===== config.mk =====
export PLATFORM = ihp-sg13g2
export DESIGN_NAME = acc_sequencer_flat
export DESIGN_NICKNAME = d
export VERILOG_FILES = /design/src/rtl/acc_seq_pkg.sv /design/src/rtl/acc_sequencer_if.sv /design/src/rtl/acc_sequencer.sv /design/src/flat_wrapper.sv
export SDC_FILE = /design/constraint.sdc
export NUM_CORES = 1
export LEC_CHECK = 0
export BUFFER_PORTS_ARGS = -buffer_cell sg13g2_buf_4
export CAP_MARGIN = 25
export CORE_MARGIN = 22
export CORE_UTILIZATION = 40
export CTS_CLUSTER_DIAMETER = 120
export DETAILED_ROUTE_END_ITERATION = 6
export PLACE_DENSITY = 0.78
export SETUP_SLACK_MARGIN = 0.2
export SYNTH_ARGS = -nofsm -noshare
export SYNTH_HDL_FRONTEND = slang
export SYNTH_SLANG_ARGS = --single-unit
export TNS_END_PERCENT = 10

===== constraint.sdc =====
create_clock -name clk -period 2.4 [get_ports clk]
set_input_delay 0.12 -clock clk [delete_from_list [all_inputs] [get_ports clk]]
set_output_delay 0.12 -clock clk [all_outputs]
set_load 0.05 [all_outputs]

===== src/rtl/acc_seq_pkg.sv =====
// Shared opcodes, ALU select codes and sequencer state encoding for acc_sequencer.
package acc_seq_pkg;

    typedef logic [2:0] op_t;
    typedef logic [1:0] sel_t;

    localparam op_t OP_NOP   = 3'd0;
    localparam op_t OP_CLR   = 3'd1;
    localparam op_t OP_LOAD  = 3'd2;
    localparam op_t OP_ADD   = 3'd3;
    localparam op_t OP_ADDC  = 3'd4;
    localparam op_t OP_NOT   = 3'd5;
    localparam op_t OP_AND   = 3'd6;
    localparam op_t OP_STORE = 3'd7;

    localparam sel_t SEL_CLR = 2'd0;
    localparam sel_t SEL_ADD = 2'd1;
    localparam sel_t SEL_NOT = 2'd2;
    localparam sel_t SEL_AND = 2'd3;

    typedef enum logic [1:0] {
        ST_IDLE = 2'd0,
        ST_EXEC = 2'd1,
        ST_WB   = 2'd2,
        ST_OUT  = 2'd3
    } state_t;

    function automatic logic is_alu_op(input op_t op);
        return (op == OP_CLR) || (op == OP_ADD) || (op == OP_ADDC) ||
               (op == OP_NOT) || (op == OP_AND);
    endfunction

    function automatic sel_t op_to_sel(input op_t op);
        case (op)
            OP_ADD, OP_ADDC: return SEL_ADD;
            OP_NOT:          return SEL_NOT;
            OP_AND:          return SEL_AND;
            default:         return SEL_CLR;
        endcase
    endfunction

endpackage


===== src/rtl/acc_sequencer_if.sv =====
// Command and result handshake bundle between a command source and acc_sequencer.
interface acc_sequencer_if
    import acc_seq_pkg::*;
#(
    parameter int unsigned DATA_W = 32
);
    logic              cmd_valid;
    logic              cmd_ready;
    op_t               cmd_op;
    logic [DATA_W-1:0] cmd_operand;
    logic              res_valid;
    logic              res_ready;
    logic [DATA_W-1:0] res_data;

    modport master (
        output cmd_valid, cmd_op, cmd_operand, res_ready,
        input  cmd_ready, res_valid, res_data
    );

    modport slave (
        input  cmd_valid, cmd_op, cmd_operand, res_ready,
        output cmd_ready, res_valid, res_data
    );
endinterface


===== src/rtl/acc_sequencer.sv =====
// Accumulator command sequencer: drives the registered ALU, writes back acc/carry,
// and returns STORE results over the result handshake.
module acc_sequencer
    import acc_seq_pkg::*;
#(
    parameter int unsigned DATA_W = 32
) (
    input  logic              clk,
    input  logic              rst,
    acc_sequencer_if.slave    bus,
    output logic [DATA_W-1:0] alu_acc,
    output logic [DATA_W-1:0] alu_din,
    output logic              alu_cin,
    output sel_t              alu_sel,
    input  logic [DATA_W-1:0] alu_out,
    output logic [DATA_W-1:0] acc_q,
    output logic              carry_q,
    output logic              busy
);

    state_t          state, state_nxt;
    logic            accept;
    logic            local_carry;
    logic [DATA_W:0] sum_ext;

    // Carry is rebuilt from the latched operands; the ALU's own carry is not trusted.
    assign sum_ext     = {1'b0, alu_acc} + {1'b0, alu_din} + {{DATA_W{1'b0}}, alu_cin};
    assign local_carry = (sum_ext >> DATA_W) != '0;

    always_ff @(posedge clk or posedge rst) begin
        if (rst) state <= ST_IDLE;
        else     state <= state_nxt;
    end

    always_comb begin
        state_nxt     = state;
        bus.cmd_ready = 1'b0;
        busy          = 1'b1;
        accept        = 1'b0;
        case (state)
            ST_IDLE: begin
                bus.cmd_ready = 1'b1;
                busy          = 1'b0;
                accept        = bus.cmd_valid;
                if (accept) begin
                    if (is_alu_op(bus.cmd_op))       state_nxt = ST_EXEC;
                    else if (bus.cmd_op == OP_STORE) state_nxt = ST_OUT;
                end
            end
            ST_EXEC: state_nxt = ST_WB;
            ST_WB:   state_nxt = ST_IDLE;
            ST_OUT:  if (bus.res_valid && bus.res_ready) state_nxt = ST_IDLE;
            default: state_nxt = ST_IDLE;
        endcase
    end

    always_ff @(posedge clk or posedge rst) begin
        if (rst) begin
            acc_q         <= '0;
            carry_q       <= 1'b0;
            alu_acc       <= '0;
            alu_din       <= '0;
            alu_cin       <= 1'b0;
            alu_sel       <= SEL_CLR;
            bus.res_valid <= 1'b0;
            bus.res_data  <= '0;
        end else begin
            case (state)
                ST_IDLE: begin
                    if (accept) begin
                        if (bus.cmd_op == OP_LOAD) begin
                            acc_q <= bus.cmd_operand;
                        end else if (bus.cmd_op == OP_STORE) begin
                            bus.res_data  <= acc_q;
                            bus.res_valid <= 1'b1;
                        end else if (is_alu_op(bus.cmd_op)) begin
                            alu_acc <= acc_q;
                            alu_din <= bus.cmd_operand;
                            alu_sel <= op_to_sel(bus.cmd_op);
                            alu_cin <= (bus.cmd_op == OP_ADDC) ? carry_q : 1'b0;
                        end
                    end
                end
                // alu_sel is held through WB, so it identifies the op being retired.
                ST_WB: begin
                    acc_q   <= alu_out;
                    carry_q <= (alu_sel == SEL_ADD) ? local_carry : 1'b0;
                end
                ST_OUT: begin
                    if (bus.res_ready) bus.res_valid <= 1'b0;
                end
                default: ;
            endcase
        end
    end

endmodule


===== src/flat_wrapper.sv =====
// flat-port wrapper written by rule: the top's interface ports become plain ports
module acc_sequencer_flat import acc_seq_pkg::*;
#(
    parameter int unsigned DATA_W = 32
)
  (clk, rst, alu_acc, alu_din, alu_cin, alu_sel, alu_out, acc_q, carry_q, busy, bus_cmd_valid, bus_cmd_op, bus_cmd_operand, bus_res_ready, bus_cmd_ready, bus_res_valid, bus_res_data);
  acc_sequencer_if #(.DATA_W(DATA_W)) bus_i ();
  input  logic clk;
  input  logic rst;
  output logic [DATA_W-1:0] alu_acc;
  output logic [DATA_W-1:0] alu_din;
  output logic alu_cin;
  output sel_t alu_sel;
  input  logic [DATA_W-1:0] alu_out;
  output logic [DATA_W-1:0] acc_q;
  output logic carry_q;
  output logic busy;
  input wire logic [$bits(bus_i.cmd_valid)-1:0] bus_cmd_valid;
  input wire logic [$bits(bus_i.cmd_op)-1:0] bus_cmd_op;
  input wire logic [$bits(bus_i.cmd_operand)-1:0] bus_cmd_operand;
  input wire logic [$bits(bus_i.res_ready)-1:0] bus_res_ready;
  output wire logic [$bits(bus_i.cmd_ready)-1:0] bus_cmd_ready;
  output wire logic [$bits(bus_i.res_valid)-1:0] bus_res_valid;
  output wire logic [$bits(bus_i.res_data)-1:0] bus_res_data;
  assign bus_i.cmd_valid = bus_cmd_valid;
  assign bus_i.cmd_op = bus_cmd_op;
  assign bus_i.cmd_operand = bus_cmd_operand;
  assign bus_i.res_ready = bus_res_ready;
  assign bus_cmd_ready = bus_i.cmd_ready;
  assign bus_res_valid = bus_i.res_valid;
  assign bus_res_data = bus_i.res_data;
  acc_sequencer #(.DATA_W(DATA_W)) u_core (.clk(clk), .rst(rst), .bus(bus_i), .alu_acc(alu_acc), .alu_din(alu_din), .alu_cin(alu_cin), .alu_sel(alu_sel), .alu_out(alu_out), .acc_q(acc_q), .carry_q(carry_q), .busy(busy));
endmodule

# After elaboration in Yosys (flattened, before gate mapping)
# Index checks and enable logic that the tools add are counted.
dict set report word_totals {
  ff_bits 135
  input_bits 71
  output_inout_bits 135
  word_cells 65
}
dict set report classes {
  addsub 2
  n_eq_ne 19
  mux 19
  bitwise 2
  n_reduce_logical 14
}
# op count
set op_table {}
lappend op_table {{$mux W32} 2}
lappend op_table {{$pmux W32 S2} 1}
lappend op_table {{$add A32 B32 Y33} 1}
lappend op_table {{$add A33 B1 Y33} 1}
lappend op_table {{$eq A3 B3 Y1 const B} 4}
lappend op_table {{$reduce_and A5 Y1} 2}
lappend op_table {{$mux W1} 9}
lappend op_table {{$mux W2} 4}
lappend op_table {{$ne A2 B1 Y1 const B} 4}
lappend op_table {{$pmux W2 S4} 1}
lappend op_table {{$eq A3 B2 Y1 const B} 2}
lappend op_table {{$ne A2 B2 Y1 const B} 3}
lappend op_table {{$pmux W2 S3} 1}
lappend op_table {{$reduce_and A3 Y1} 2}
lappend op_table {{$eq A2 B1 Y1 const B} 2}
lappend op_table {{$eq A2 B2 Y1 const B} 2}
lappend op_table {{$logic_or A1 B1 Y1} 4}
lappend op_table {{$reduce_and A4 Y1} 1}
lappend op_table {{$reduce_bool A2 Y1} 2}
lappend op_table {{$eq A3 B1 Y1 const B} 1}
lappend op_table {{$ne A3 B1 Y1 const B} 1}
lappend op_table {{$logic_not A2 Y1} 1}
lappend op_table {{$not A1 Y1} 2}
lappend op_table {{$pmux W1 S2} 1}
lappend op_table {{2 further kinds} 2}

# Depth between registers and ports, before layout
# Gate-level depths: netlist (run 1).
dict set report depth {
  depth_word 8
  ltp_mapped 8
  ltp_nobuf 6
}

# Least setup slack after synthesis (run 1)
# Ideal clock, no wire load.
dict set report synth_path {
  path_type {register to register}
  start {register u_core.state[0]}
  end {register u_core.alu_acc[19]}
  setup_ps 122
  arrival_ps 1163
  t_required_ps 2278
  setup_slack_ps 1116
  path_stages_with_launch 9
  n_path_buf 3
  synth_period_minus_slack_ps 1284
  cell_sequence {dfrbpq_1 buf_8 nor2_2 nand2_2 or2_1 nand2b_2 buf_16 buf_16 mux2_1}
}
dict set report synth_between {
  elab_chain_cells 3
}
# element line_no
set synth_lines {}
lappend synth_lines {{from (decl)} acc_sequencer.sv:21} ;# state_t state, state_nxt;
lappend synth_lines {{from (signal assigned)} acc_sequencer.sv:32} ;# else state <= state_nxt;
lappend synth_lines {{$logic_not A2 Y1 *} {acc_sequencer.sv:40, acc_sequencer.sv:68}}
lappend synth_lines {{$mux W1} acc_sequencer.sv:40} ;# case (state)
lappend synth_lines {{$reduce_and A5 Y1 (no line) *} n/a}
lappend synth_lines {{to (signal assigned)} acc_sequencer.sv:77} ;# alu_acc <= acc_q;
lappend synth_lines {{to (decl)} acc_sequencer.sv:11} ;# output logic [DATA_W-1:0] alu_acc,
# Every way passes the cells marked *; elsewhere a longest branch is shown, timed or not.
# A chain may end at the register's enable or synchronous reset.

# Final worst setup path (run 1)
dict set report layout_path {
  start {register u_core.state[1]}
  end {register u_core.acc_q[2]}
}
dict set report layout_between {
  elab_chain_cells 4
  word_cells_on_any_way 8
  classes_between {eq/ne (3); mux (2); reduce/logical (3)}
}
# element line_no
set layout_lines {}
lappend layout_lines {{$logic_not A2 Y1} {acc_sequencer.sv:40, acc_sequencer.sv:68}}
lappend layout_lines {{$mux W1} acc_sequencer.sv:40}
lappend layout_lines {{$ne A2 B1 Y1 (no line)} n/a}
lappend layout_lines {{$reduce_and A3 Y1 (no line)} n/a}
lappend layout_lines {{to (signal assigned)} acc_sequencer.sv:72} ;# acc_q <= bus.cmd_operand;
lappend layout_lines {{to (signal assigned)} acc_sequencer.sv:86} ;# acc_q <= alu_out;
lappend layout_lines {{to (decl)} acc_sequencer.sv:16} ;# output logic [DATA_W-1:0] acc_q,
# Parallel ways exist; a longest one is shown, timed or not.

==> results.ini, run 1 <==
[status]
status=finished, violations left
violations=max-fanout violations

[clock_tree]
cts_sinks=135
cts_max_level=5
clk_latency_ns=0.37
clkTransAtPathRegs_ns=0.03
root_buffer=buf_8
cts_tree=built
numCtsBuffers=49
clock_path_buffers=3

[synth]
synth_ff_type=dfrbpq_1
yosysWarnings=1
synth.most_common_cell=dfrbpq_1
synth_common_cells=135 x dfrbpq_1, 96 x mux2_1, 73 x a21oi_1
yosysTopAreaCell=dfrbpq_1
synth_area_leaders=dfrbpq_1 58%, mux2_1 15%, a21oi_1 5.8%
synth_nets=608
synth_seq_cells=135
syn_area_mm2=0.01141
synth_top_area_share_pct=57.94
yosysSeqAreaShare_pct=57.94
avgSynthCellArea_um2=21.26
ys_types=31
synth_cells=537

[power_and_ir_drop]
finalPower_mw=13.24
ir_drop_mv=10.29
leakage_nw=877.8
p_per_area_mw_per_mm2=778.0

[routing]
drcViolationCount=0
viasPerCell=5.917
vias=5325
wire_per_inst_um=32.89
firstDrtPassIters=4
drtAntennaViolNets=0
drtIter0Drc=278
wirelength_mm=29.60

[worst_setup_path]
reg2reg_slack_ns=0.88
path_class=flip-flop to flip-flop
startpoint_type=flip-flop
crit_path_frequent_cell=a21oi_1
critPathBufInv=3
cp_max_fo=8
crit_path_max_incr_delay_ns=0.40
critPathTopFamily=buffers and inverters
cp.arrival_ns=1.77
ff2ff_path_depth=6
crit_chain=inv_1 > nor2_1 > buf_1 > a21oi_1 > dlygate4sd3_1 > a21oi_1
end_kind=flip-flop
cpMaxStageDelayCell=dlygate4sd3_1
reg2reg_to=u_core.acc_q[2]
worst_ep_required_time_ns=2.65
reg2reg_from=u_core.state[1]

[sta]
tightest_slew_ns=0.3100
skew_ns=0.01187
finalCriticalPeriod_ns=1.524
relSlewSlack_pct=87.64
fanout_violations=1
final.period_utilization_pct=63.49
drv_slew=0
rsz0062_at_grt=no
finalSetupTns_ns=0
clock.fmax_ghz=0.6563
setup_violations=0
final-hold-violation-count=0

[die]
pin_count=206
core_mm2=0.02802
dieArea_mm2=0.04534
n_tap_cell=0
die_h_um=212.9
die_width_um=212.9
initial_core_util_pct=40.73
std_cell_rows=44

[cells_and_area]
nFillCells=1287
drive_above_1_share_pct=28.78
multi_input_area_mm2=0.004280
nets=966
seq_area_mm2=0.006613
diodes=0
area_growth_pct=49.09

[global_route]
antenna_found_initial=0
grt_pass1_wl_mm=43.46
grt_remaining_overflow=0
grt_max_degree=17
first_global_vias=5610
grtUsageTotal_pct=8.711

[flow_run]
max-cap-violations=0

[placement]
port_buffers=205
hpwl_mm=22.02
place.gp.congestion=0.5766

[worst_hold_path]
min_path_type=input port to asynchronous set/reset pin

## state kept, by name, summed over array words and instances, names as in the netlist
signal,cells
u_core.acc_q,32
u_core.alu_acc,32
u_core.alu_cin,1
u_core.alu_din,32
u_core.alu_sel,2
u_core.bus.res_data,32
u_core.bus.res_valid,1
u_core.carry_q,1
u_core.state,2
## how the worst max path moves through the flow
| stage | from | end | cells after the start |
|---|---|---|---|
| after floorplan | rst | u_core.acc_q[0] | 1 |
| after global placement | u_core.state[0] | u_core.alu_acc[17] | 7 |
| after detailed placement | u_core.state[0] | u_core.alu_din[18] | 7 |
| after CTS | u_core.state[1] | u_core.acc_q[2] | 6 |
| after global routing | u_core.state[1] | u_core.acc_q[2] | 6 |
| final | u_core.state[1] | u_core.acc_q[2] | 6 |
## metrics by stage
| step | instances | util (%) | area [um2] | setup slack, ns | hold slack (ns) |
|---|---|---|---|---|---|
| 3_5_place_dp | 774 | 51.15 | 14330 | 0.9363 | 0.2886 |
| 3_3_place_gp | 774 | 51.15 | 14330 | 0.9771 | 0.2929 |
| 5_1_grt | 900 | 60.73 | 17020 | 0.6855 | 0.03212 |
| 4_1_cts | 900 | 60.73 | 17020 | 0.8465 | 0.02335 |
| 6_report | 900 | 60.73 | 17020 | 0.8763 | 0.04269 |
| 2_1_floorplan | 537 | - | 11420 | 0.8930 | 0.1889 |
## cell families after synthesis
family,Yosys count,synth area share [%]
xor gates and xnor gates,13,1.653
muxes,96,15.26
and+or+nand+nor,158,12.00
DFF,135,57.94
buffers and inverters,33,4.562
AOI/OAI and AO/OA,102,8.580
## where the power goes
part / internal [mW] / switching (mW) / total [mW]
registers: 4.54 / 0.782 / 5.32
clock network: 1.98 / 0.824 / 2.81
logic: 2.09 / 3.02 / 5.11
total: 8.61 / 4.63 / 13.2
## routing by layer
metal,up-vias,routed length [um],global-route usage [%]
Metal2,2467,16020,22.42
Metal3,137,12630,13.22
Metal4,0,948,0.2859
Metal1,2721,-,-
Metal5,-,0,0
## cell usage in the layout, fill, tap and decap left out
cell	instances
buf_4	205
dfrbpq_1	135
mux2_1	96
a21oi_1	73
dlygate4sd3_1	70
buf_1	57
nor2_1	56
and2_1	36
buf_8	33
nand2_1	17
buf_16	16
inv_1	13
a22oi_1	13
o21ai_1	10
xnor2_1	8
nand3_1	7
or2_1	7
nand2b_1	6
nor4_1	6
a221oi_1	5
nor2b_1	5
or4_1	5
xor2_1	5
nor3_1	3
nand4_1	3
or3_1	2
nor2_2	1
nand2_2	1
nand2b_2	1
inv_2	1
and3_1	1
a21o_1	1
and4_1	1
buf_2	1
## timing repair
action                                 4_1_cts  5_1_grt
setup buffers                                0        0
setup endpoints to repair                    0        0
hold buffers                                70        0
resized for setup                            0        0
endpoints found under the hold margin       68        0
## layout make-up
type / instances / share of cell area (%)
flip-flops and latches: 135 / 38.86
repair buffers: 333 / 26.69
multi-input cells: 369 / 25.15
clock buffers: 49 / 8.839
inverters: 7 / 0.2346
clock inverters: 7 / 0.2239
Note: power is estimated with default switching activity, not from simulation.
==> inputs of run 2 (changes only) <==
Clock period 2.4 ns to 1.4 ns, I/O delays scaled along.
==> run 2 against run 1 <==
The run still ends with max-fanout violations unresolved. Sequential share of layout area is 0.51 points lower. Die area stayed put. Sequential cell count stayed put. Combinational power is 73% higher. Worst hold slack better by 0.041 ns. Power is 72% higher. Sequential power is 71% higher. Clock-buffer cell count stayed put. Wire length is 1.7% lower. Via count is 0.92% lower. Highest routed layer unchanged.
==> results.ini, run 2 (synthesized netlist as in run 1, its figures left out) <==
[status]
status=finished, violations left
violations=max-fanout violations

[global_route]
grt_pass1_wl_mm=43.42  ; about the same
top_usage_layer=Metal2
grt_remaining_overflow=0  ; unchanged
grtUsagemetal3_pct=13.64  ; +0.41 points
grt.metal4_usage_pct=0.2366  ; -0.049 points
grt_max_degree=17  ; unchanged
grtUsagemetal2_pct=21.61  ; -0.81 points
antenna_found_initial=0  ; unchanged
grtUsageTotal_pct=8.640  ; -0.071 points
first_global_vias=5667  ; +1.0%

[sta]
final.period_utilization_pct=85.70
setup_violations=0  ; unchanged
clock.fmax_ghz=0.8335
fanout_violations=1  ; unchanged
finalCriticalPeriod_ns=1.200
final-hold-violation-count=0  ; unchanged
skew_ns=0.009614  ; -0.002261 ns
relSlewSlack_pct=90.48  ; +2.8 points
drv_slew=0  ; unchanged
tightest_slew_ns=0.2387  ; -0.07126 ns
finalSetupTns_ns=0  ; unchanged
rsz0062_at_grt=yes

[worst_setup_path]
startpoint_type=input port
cp.arrival_ns=1.44  ; -0.33 ns
end_kind=flip-flop
path_class=input port to flip-flop
cp_max_fo=8  ; unchanged
reg2reg_slack_ns=0.22  ; -0.66 ns
worst_ep_required_time_ns=1.64  ; -1.01 ns

[power_and_ir_drop]
p_per_area_mw_per_mm2=1317  ; +69%
leakage_nw=860.5  ; -2.0%
ir_drop_mv=11.22  ; +9.0%

[die]
die_h_um=212.9  ; unchanged
std_cell_rows=44  ; unchanged
initial_core_util_pct=40.73  ; unchanged
die_width_um=212.9  ; unchanged
dieArea_mm2=0.04534  ; unchanged
core_mm2=0.02802  ; unchanged
pin_count=206  ; unchanged
n_tap_cell=0  ; unchanged

[cells_and_area]
nFillCells=1313  ; +2.0%
drive_above_1_share_pct=31.11  ; +2.3 points
final_cell_mix=212 x buf_4, 133 x dfrbpq_1, 96 x mux2_1
area_growth_pct=51.17
final_common_cell=buf_4
diodes=0  ; unchanged
fin_area_mm2=0.01725  ; +1.4%
nets=979  ; +1.3%

[clock_tree]
clk_latency_ns=0.37  ; about the same
cts_tree=built
numCtsBuffers=49  ; unchanged
root_buffer=buf_8
cts_max_level=5  ; unchanged
clkTransAtPathRegs_ns=0.02  ; about the same
cts_sinks=135  ; unchanged
clock_path_buffers=3  ; unchanged

[routing]
wirelength_mm=29.09  ; -1.7%
drtAntennaViolNets=0  ; unchanged
firstDrtPassIters=4  ; unchanged
drcViolationCount=0  ; unchanged
vias=5276  ; -0.92%
wire_per_inst_um=31.87  ; -3.1%
drtIter0Drc=234  ; -16%
viasPerCell=5.779  ; -2.3%

[placement]
dpl_cell_area_mm2=0.01453  ; +1.4%
hpwl_mm=21.79  ; -1.0%
port_buffers=205  ; unchanged
place.gp.congestion=0.5743  ; -0.40%

[flow_run]
max-cap-violations=0  ; unchanged

[worst_hold_path]
min_path_type=input port to asynchronous set/reset pin

[run 2: cell count changes in the layout (fill, tap and decap cells not counted), sizes merged]
cell	before	now
buf	312	324
dlygate4sd3	70	71
[run 2: where the power goes]
group	switching (mW)	internal, mW
sequential	1.30	7.78
combinational	5.19	3.67
clock	1.38	3.40
[run 2: final timing paths]
kind	to	cells after the start	start
min	u_core.acc_q[7]	3	rst
max	u_core.acc_q[13]	10	bus_cmd_op[0]
max in group asynchronous	u_core.bus.res_data[8]	4	rst
min reg2reg	u_core.bus.res_data[6]	1	u_core.bus.res_data[6]
min in group clk	u_core.alu_cin	3	bus_cmd_op[0]
max reg2reg	u_core.alu_acc[21]	8	u_core.state[0]
[run 2: routing by layer]
layer   wire length [um]  up-vias  share of wire (%)
Metal1                 -     2750                  -
Metal2             15770     2434                 54
Metal3             12770       92                 44
Metal4               554        0                1.9
Metal5                 0        -                  0
[run 2: cell type report]
cell class	count	area, um2	share of cell area, %
clock buffers	49	1504	8.717
clock inverters	7	38.10	0.2208
flip-flops and latches	135	6617	38.35
repair buffers	346	4766	27.62
multi-input cells	369	4286	24.84
inverters	7	43.55	0.2524
[run 2: repair_timing]
| item | CTS | global route |
|---|---|---|
| endpoints found under the hold margin | 70 | 0 |
| setup endpoints to repair | 51 | 77 |
| hold buffers | 71 | 0 |
| pin swaps | 1 | 1 |
| gates resized for setup | 3 | 4 |
| setup buffers | 1 | 0 |
[run 2: critical path, cell delays in order]
cell	delay [ns]
dlygate4sd3_1	0.37
buf_4	0.09
nor2_1	0.09
nand3_1	0.11
a21oi_1	0.17
buf_8	0.13
buf_1	0.11
buf_1	0.17
nor2_1	0.06
a21oi_1	0.07
[run 2: through the flow]
stage	util (%)	instances	hold WS, ns	total power, mW	setup WS [ns]
2_1_floorplan	-	537	0.1389	14.33	0.1157
3_3_place_gp	51.81	784	0.2475	17.71	0.1914
3_5_place_dp	51.84	785	0.2409	17.80	0.01772
4_1_cts	61.54	913	0.08762	22.79	0.2034
5_1_grt	61.58	913	0.09472	23.67	0.1599
6_report	61.58	913	0.08347	22.72	0.2002
